### src/rtl/hue_sequencer.sv
// hue_sequencer: walks a six-interval HSV hue wheel and emits registered R/G/B PWM duty words.
// Optional feature macro: HUE_LOAD_EN (adds load / load_interval for a direct interval jump).

module hue_sequencer #(
   parameter int PWM_INTERVAL = 1200,
   parameter int STEP_CYCLES  = 1200,
   parameter int DUTY_STEP    = 1,
   localparam int DW = $clog2(PWM_INTERVAL + 1)
) (
   input  logic          clk,
   input  logic          reset,
   input  logic          pause,
`ifdef HUE_LOAD_EN
   input  logic          load,
   input  logic [2:0]    load_interval,
`endif
   output logic [DW-1:0] duty_r,
   output logic [DW-1:0] duty_g,
   output logic [DW-1:0] duty_b,
   output logic [2:0]    interval,
   output logic          update
);

   localparam int PW = (STEP_CYCLES > 1) ? $clog2(STEP_CYCLES) : 1;
   localparam logic [PW-1:0] PRE_MAX  = PW'(STEP_CYCLES - 1);
   localparam logic [PW-1:0] PRE_ONE  = PW'(1);
   localparam logic [DW-1:0] FULL     = DW'(PWM_INTERVAL);
   localparam logic [DW:0]   FULL_W   = (DW + 1)'(PWM_INTERVAL);
   localparam logic [DW:0]   STEP_W   = (DW + 1)'(DUTY_STEP);
   localparam logic [2:0]    LAST_IV  = 3'd5;

   if (DUTY_STEP < 1 || DUTY_STEP > PWM_INTERVAL) begin : g_bad_duty_step
      $error("hue_sequencer: DUTY_STEP must lie in 1..PWM_INTERVAL");
   end

   typedef enum logic [1:0] {
      CH_HIGH = 2'd0,
      CH_LOW  = 2'd1,
      CH_INC  = 2'd2,
      CH_DEC  = 2'd3
   } ch_state_t;

   // Packed {R,G,B} channel states for each 60-degree hue interval.
   function automatic logic [5:0] chan_row(input logic [2:0] iv);
      logic [5:0] row;
      case (iv)
         3'd0:    row = {CH_HIGH, CH_INC,  CH_LOW};
         3'd1:    row = {CH_DEC,  CH_HIGH, CH_LOW};
         3'd2:    row = {CH_LOW,  CH_HIGH, CH_INC};
         3'd3:    row = {CH_LOW,  CH_DEC,  CH_HIGH};
         3'd4:    row = {CH_INC,  CH_LOW,  CH_HIGH};
         3'd5:    row = {CH_HIGH, CH_LOW,  CH_DEC};
         default: row = {CH_HIGH, CH_LOW,  CH_LOW};
      endcase
      return row;
   endfunction

   function automatic logic [DW-1:0] duty_of(input ch_state_t st, input logic [DW-1:0] r);
      logic [DW-1:0] d;
      case (st)
         CH_HIGH: d = FULL;
         CH_LOW:  d = '0;
         CH_INC:  d = r;
         default: d = FULL - r;
      endcase
      return d;
   endfunction

   logic [PW-1:0] prescaler;
   logic [DW-1:0] ramp;

   logic          tick;
   logic          advance;
   logic [PW-1:0] nxt_pre;
   logic [DW-1:0] nxt_ramp;
   logic [2:0]    nxt_interval;
   logic [DW:0]   ramp_sum;
   logic [5:0]    nxt_row;

   always_comb begin
      tick         = (prescaler == PRE_MAX) && !pause;
      ramp_sum     = {1'b0, ramp} + STEP_W;
      advance      = 1'b0;
      nxt_pre      = prescaler;
      nxt_ramp     = ramp;
      nxt_interval = interval;
      if (!pause) begin
         nxt_pre = tick ? '0 : prescaler + PRE_ONE;
      end
      if (tick) begin
         advance = 1'b1;
         // A full ramp is held for one extra tick so each boundary repeats the previous duty.
         if (ramp == FULL) begin
            nxt_ramp     = '0;
            nxt_interval = (interval == LAST_IV) ? 3'd0 : interval + 3'd1;
         end else begin
            nxt_ramp = (ramp_sum > FULL_W) ? FULL : ramp_sum[DW-1:0];
         end
      end
`ifdef HUE_LOAD_EN
      if (load && (load_interval <= LAST_IV)) begin
         advance      = 1'b1;
         nxt_pre      = '0;
         nxt_ramp     = '0;
         nxt_interval = load_interval;
      end
`endif
      nxt_row = chan_row(nxt_interval);
   end

   always_ff @(posedge clk) begin
      if (reset) begin
         prescaler <= '0;
         ramp      <= '0;
         interval  <= 3'd0;
         duty_r    <= FULL;
         duty_g    <= '0;
         duty_b    <= '0;
         update    <= 1'b0;
      end else begin
         prescaler <= nxt_pre;
         ramp      <= nxt_ramp;
         interval  <= nxt_interval;
         duty_r    <= duty_of(ch_state_t'(nxt_row[5:4]), nxt_ramp);
         duty_g    <= duty_of(ch_state_t'(nxt_row[3:2]), nxt_ramp);
         duty_b    <= duty_of(ch_state_t'(nxt_row[1:0]), nxt_ramp);
         update    <= advance;
      end
   end

endmodule

### config.mk
export PLATFORM = asap7
export DESIGN_NAME = hue_sequencer
export DESIGN_NICKNAME = d
export VERILOG_FILES = /design/src/rtl/hue_sequencer.sv
export SDC_FILE = /design/constraint.sdc
export NUM_CORES = 1
export LEC_CHECK = 0
export BUFFER_PORTS_ARGS = -buffer_cell BUFx2_ASAP7_75t_R
export CAP_MARGIN = 10
export CORE_UTILIZATION = 38
export CORNER = BC
export DETAILED_ROUTE_END_ITERATION = 8
export GPL_ROUTABILITY_DRIVEN = 0
export SLEW_MARGIN = 30
export SYNTH_ARGS = -nofsm -noshare
export SYNTH_HDL_FRONTEND = slang
export SYNTH_SLANG_ARGS = --single-unit
### constraint.sdc
# times in ps, capacitances in fF
create_clock -name clk -period 360 [get_ports clk]
set_input_delay 54 -clock clk [delete_from_list [all_inputs] [get_ports clk]]
set_output_delay 54 -clock clk [all_outputs]
set_load 2 [all_outputs]
; Word level (Yosys, flattened, before mapping)
; Index checks and enable logic that the tools add are counted.
[op_classes]
n_mux = 12
addsub = 4
n_eq_ne = 14
reduce_logical = 6
magnitude_cmp = 1
[op_table]
columns = op, n
row1 = case mux 11 bit (3 select lines), 3
row2 = 2-to-1 mux 11 bit, 4
row3 = case mux 6 bit (6 select lines), 1
row4 = "== test 11 bit, second input constant", 2
row5 = "adder 11 x 1 -> 12 bit, second input constant", 1
row6 = "> comparator 12 x 11 -> 1 bit, second input constant", 1
row7 = "adder 11 x 1 -> 11 bit, second input constant", 1
row8 = "subtractor 11 bit, first input constant", 1
row9 = "== test 3 bit, second input constant", 3
row10 = 2-to-1 mux 3 bit, 3
row11 = "== test 2 x 1 -> 1 bit, second input constant", 3
row12 = "== test 2 bit, second input constant", 3
row13 = "== test 3 x 2 -> 1 bit, second input constant", 2
row14 = zero test 2 bit, 3
row15 = "adder 3 x 1 -> 3 bit, second input constant", 1
row16 = "== test 3 x 1 -> 1 bit, second input constant", 1
row17 = zero test 3 bit, 1
row18 = logical AND 1 bit, 1
row19 = zero test 1 bit, 1
row20 = 2-to-1 mux 1 bit, 1
[totals]
out_inout_bits = 37
regBits = 59
elab_cells = 44

; Longest topological paths before layout
[logic_depth]
ltp_word = 8
mapped_depth = 11
depth_no_buf = 8

; Least setup slack after synthesis
; Ideal clock, no wire load.
[synth_timing]
kind = input port to flip-flop
start = input pause
end = register duty_r[9]
setup_ps = 15.1
required_time_ps = 344.9
t_arrival_ps = 295.5
cell_stages = 11
setup_slack_ps = 49.3
n_path_buf = 3
path_cell_list = OR5x1 > OR5x1 > BUFx6f > BUFx6f > OR4x1 > OR3x1 > OA21x2 > NOR2x1 > BUFx3 > AND2x2 > OA31x2
[synth_via]
elab_chain_cells = 7
word_cells_on_any_way = 16
[synth_rtl]
columns = element, line
row1 = "start, declared", 12  ; input logic pause,
row2 = zero test 1 bit (*), -
row3 = logical AND 1 bit (*), 81  ; tick = (prescaler == PRE_MAX) && !pause;
row4 = branches (longest 4 deep; another with subtractor 11 bit), -
row5 = case mux 11 bit (3 select lines) (*), 60  ; case (st)
row6 = "end signal, assigned", 124  ; duty_r <= duty_of(ch_state_t'(nxt_row[5:4]), nxt_ramp);
row7 = "end, declared", 17  ; output logic [DW-1:0] duty_r,
; Every way passes the cells marked *.
; A chain may end at the register's enable or synchronous reset.

; Final worst setup path
[layout_timing]
start = register prescaler[0]
end = register duty_g[8]
[layout_via]
elab_chain_cells = 7
word_cells_on_any_way = 16
[layout_rtl]
columns = element, line
row1 = "start, declared", 69  ; logic [PW-1:0] prescaler;
row2 = "start signal, assigned", 121  ; prescaler <= nxt_pre;
row3 = == test 11 bit (*), 81
row4 = logical AND 1 bit (*), 81
row5 = branches (longest 4 deep; another with subtractor 11 bit), -
row6 = case mux 11 bit (3 select lines) (*), 60
row7 = "end signal, assigned", 125  ; duty_g <= duty_of(ch_state_t'(nxt_row[3:2]), nxt_ramp);
row8 = "end, declared", 18  ; output logic [DW-1:0] duty_g,
; Marked as above.

==> flow_metrics.tcl <==
set metrics [dict create \
    power_per_cell_area_mw_per_mm2 8860 \
    slowest_stage "DFFHQNx1" \
    dieArea_sq_um 177 \
    overflow 0 \
    finalHoldWorstSlack_ps 29.7 \
    fin_crit_ps 316 \
    synth_area_leaders "DFFHQNx1 (36%), AND2x2 (5.1%), INVx1 (4.6%)" \
    synth_cells 393 \
    path_max_fanout 17 \
    setup.reg_to_reg.worst_slack_ps 44 \
    hold_path.startpoint "pause" \
    number_of_design_rule_violations_left_after_detail_routing 0 \
    rr_worst_depth 9 \
    cp_data_arrival_time_ps 360 \
    hpwl_dp_um 717 \
    cts_inserted_buffers 9 \
    first_iter_violations 79 \
    clock_path_buffers 2 \
    clock_tree.htree_level_count 3 \
    rsz0062_at_grt "no" \
    final.period_utilization 0.877 \
    drt.antenna.violating_nets 0 \
    final_max_slew_viol_count 0 \
    crit_path_end_kind "flip-flop" \
    irDropWorstVdd_mv 3.58 \
    timing.critical_path.from_type "flip-flop" \
    synth-warning-count 1 \
    regToRegStartpoint "prescaler[0]" \
    placeableCoreArea_sq_um 124 \
    first_pass_grt_wire_length_um 1540 \
    post_place_cells 491 \
    max-cap-violations 0 \
    worstSkewPairLatency_ps 46 \
    route.m4.wl_um 70 \
    routed-via-count 3583 \
    grt_usage 0.0667 \
    port_buffers 39 \
    final_cell_mix "DFFHQNx1 (59), INVx1 (51), BUFx2 (41)" \
    final.setup_skew_ps 2.75 \
    synth_cell_type_count 33 \
    fmaxAchievable_mhz 3170 \
    firstDrtPassIters 4 \
    setup-tns-final_ps 0 \
    crit-reg2reg-capture "duty_g[8]" \
    start_util 0.390 \
    outcome "finished clean" \
    chipHeight_um 13.3 \
    num-nets-final 423 \
    antenna_cells 0 \
    postSynth.asyncResetShare 0 \
    netlist_area_pre_place_sq_um 48.4 \
    portion_of_synthesized_cell_area_occupied_by_the_leading_cell_type 0.355 \
    post_drt_wl_per_cell_um 1.91 \
    highest_layer "M5" \
    drive_gt1_frac 0.323 \
    die_w_um 13.3 \
    worst_pin_slew_ps 81.5 \
    num_rows 41 \
    hold_class "in2reg" \
    part_of_the_yosys_area_used_for_sequential_elements 0.355 \
    nFillCells 626 \
    flow.area_growth_from_synthesis_pct 10.7 \
    m3RoutedLength_um 483 \
    detail_route.vias_per_cell 7.08 \
    fin_cells 506 \
    yosys.area.top_type "DFFHQNx1" \
    cp_bufs_invs 1 \
    worst_setup_hold_path_clk_slew_ps 14 \
    cts.sinks 59 \
    flip_flop_and_latch_count_after_synthesis 59 \
    crit_path_max_incr_delay_ps 48 \
    clockRootBuffer "BUFx4" \
    maximum_number_of_pins_on_one_net_before_global_route_repair 26 \
    dpl_worst_slack_ps 21.0 \
    critical-path-top-cell-by-count "OR5x1" \
    fin_total_pwr_mw 0.475 \
    timing.slew.headroom 0.745 \
    hold_buffers 0 \
    syn-num-nets 396 \
    post-route-worst-setup-slack_ps 44.3 \
    cts_setup_buffers 0 \
    grt_pass1_vias 3234 \
    setup.worst_path.class "reg2reg" \
    kind_of_cell_with_the_highest_combined_delay_on_the_critical_path "compound AO/OA/AOI/OAI gates" \
    count_of_endpoints_failing_hold_in_the_final_timing_report 0 \
    synthesis.area_per_instance_sq_um 0.123 \
    mostFrequentLayoutCell "DFFHQNx1" \
    crit_path_cell_trace "OR5x1 > OR5x1 > BUFx6f > AO21x1 > OA22x2 > AOI211x1 > OA21x2 > XNOR2x2 > AO32x1" \
    cts_tree "built" \
    timing.final.setup_violations 0 \
    floorplan.io_pins 40 \
    min_delay_path_depth 3 \
    cts_resized 0 \
    power_leakage_nw 35.0 \
    cp.required_ps 404 \
    holdPathEnd "prescaler[1]" \
    totalWireLength_um 966 \
    m2_layer_wirelength_in_the_final_routing_um 389 \
    synthFlopType "DFFHQNx1" \
]
[cells in the mapped netlist, types with 6 or more instances]
master / n
AND2x2: 28
AND3x1: 25
AND4x1: 11
AO21x1: 20
AO221x1: 6
AO32x1: 17
BUFx2: 23
DFFHQNx1: 59
INVx1: 51
NAND2x1: 22
NOR2x1: 23
OA21x2: 20
OAI21x1: 7
OR2x2: 7
OR3x1: 15
OR4x1: 9
XNOR2x2: 7
[state kept, by name (all words and copies together), names as in the netlist]
register and cells:
duty_b 11, duty_g 11, duty_r 11, prescaler 11, ramp 11, interval 3, update 1
[report_power, final]
| group | internal, mW | switching (mW) | total [mW] |
|---|---|---|---|
| sequential | 0.250 | 0.00366 | 0.254 |
| clock | 0.0997 | 0.0880 | 0.188 |
| combinational | 0.0141 | 0.0191 | 0.0331 |
| total | 0.364 | 0.111 | 0.475 |
[worst max path at each step]
stage / start / end / slack [ps] / depth (start not counted)
after global routing: prescaler[0] / duty_g[8] / 36 / 9
after detailed placement: pause / duty_b[8] / 21 / 10
after global placement: pause / duty_g[8] / 24 / 10
after floorplan: pause / duty_r[9] / 49 / 11
after CTS: prescaler[0] / duty_g[8] / 45 / 9
final: prescaler[0] / duty_g[8] / 44 / 9
[cell families after synthesis]
group                     after synthesis  synth area share
AOI/OAI and AO/OA                      94             0.229
buffers and inverters                  77            0.0885
xor gates and xnor gates               10            0.0331
DFF                                    59             0.355
and+or+nand+nor                       153             0.294
[worst reg2reg max path: stages (launching register included)]
cell and delay, ps:
DFFHQNx1 48, OR5x1 45, OR5x1 37, BUFx6f 19
AO21x1 34, OA22x2 34, AOI211x1 25, OA21x2 24
XNOR2x2 26, AO32x1 22
[area by class of cell]
cell class	count	area, sq um	area share
clock buffer	14	1.53	0.0286
sequential	59	17.2	0.321
multi-input combinational	257	26.9	0.503
timing repair buffer	42	3.22	0.0601
inverter	51	2.23	0.0416
tap	82	2.39	0.0446
clock inverter	1	0.0729	0.00136
[through the flow]
stage          instance area (sq um)  utilization
4_1_cts                         53.6        0.431
3_5_place_dp                    52.0        0.418
5_1_grt                         53.6        0.431
3_3_place_gp                    52.0        0.418
2_1_floorplan                   48.4            -
6_report                        53.6        0.431
[layer usage]
| layer | global-route usage | vias up |
|---|---|---|
| M1 | - | 1429 |
| M2 | 0.151 | 1924 |
| M4 | 0.0190 | 29 |
| M3 | 0.135 | 201 |
| M5 | 0.0204 | 0 |
| M6 | 0 | 0 |
| M7 | 0 | - |
No activity file was read; power rests on OpenSTA's default activity.
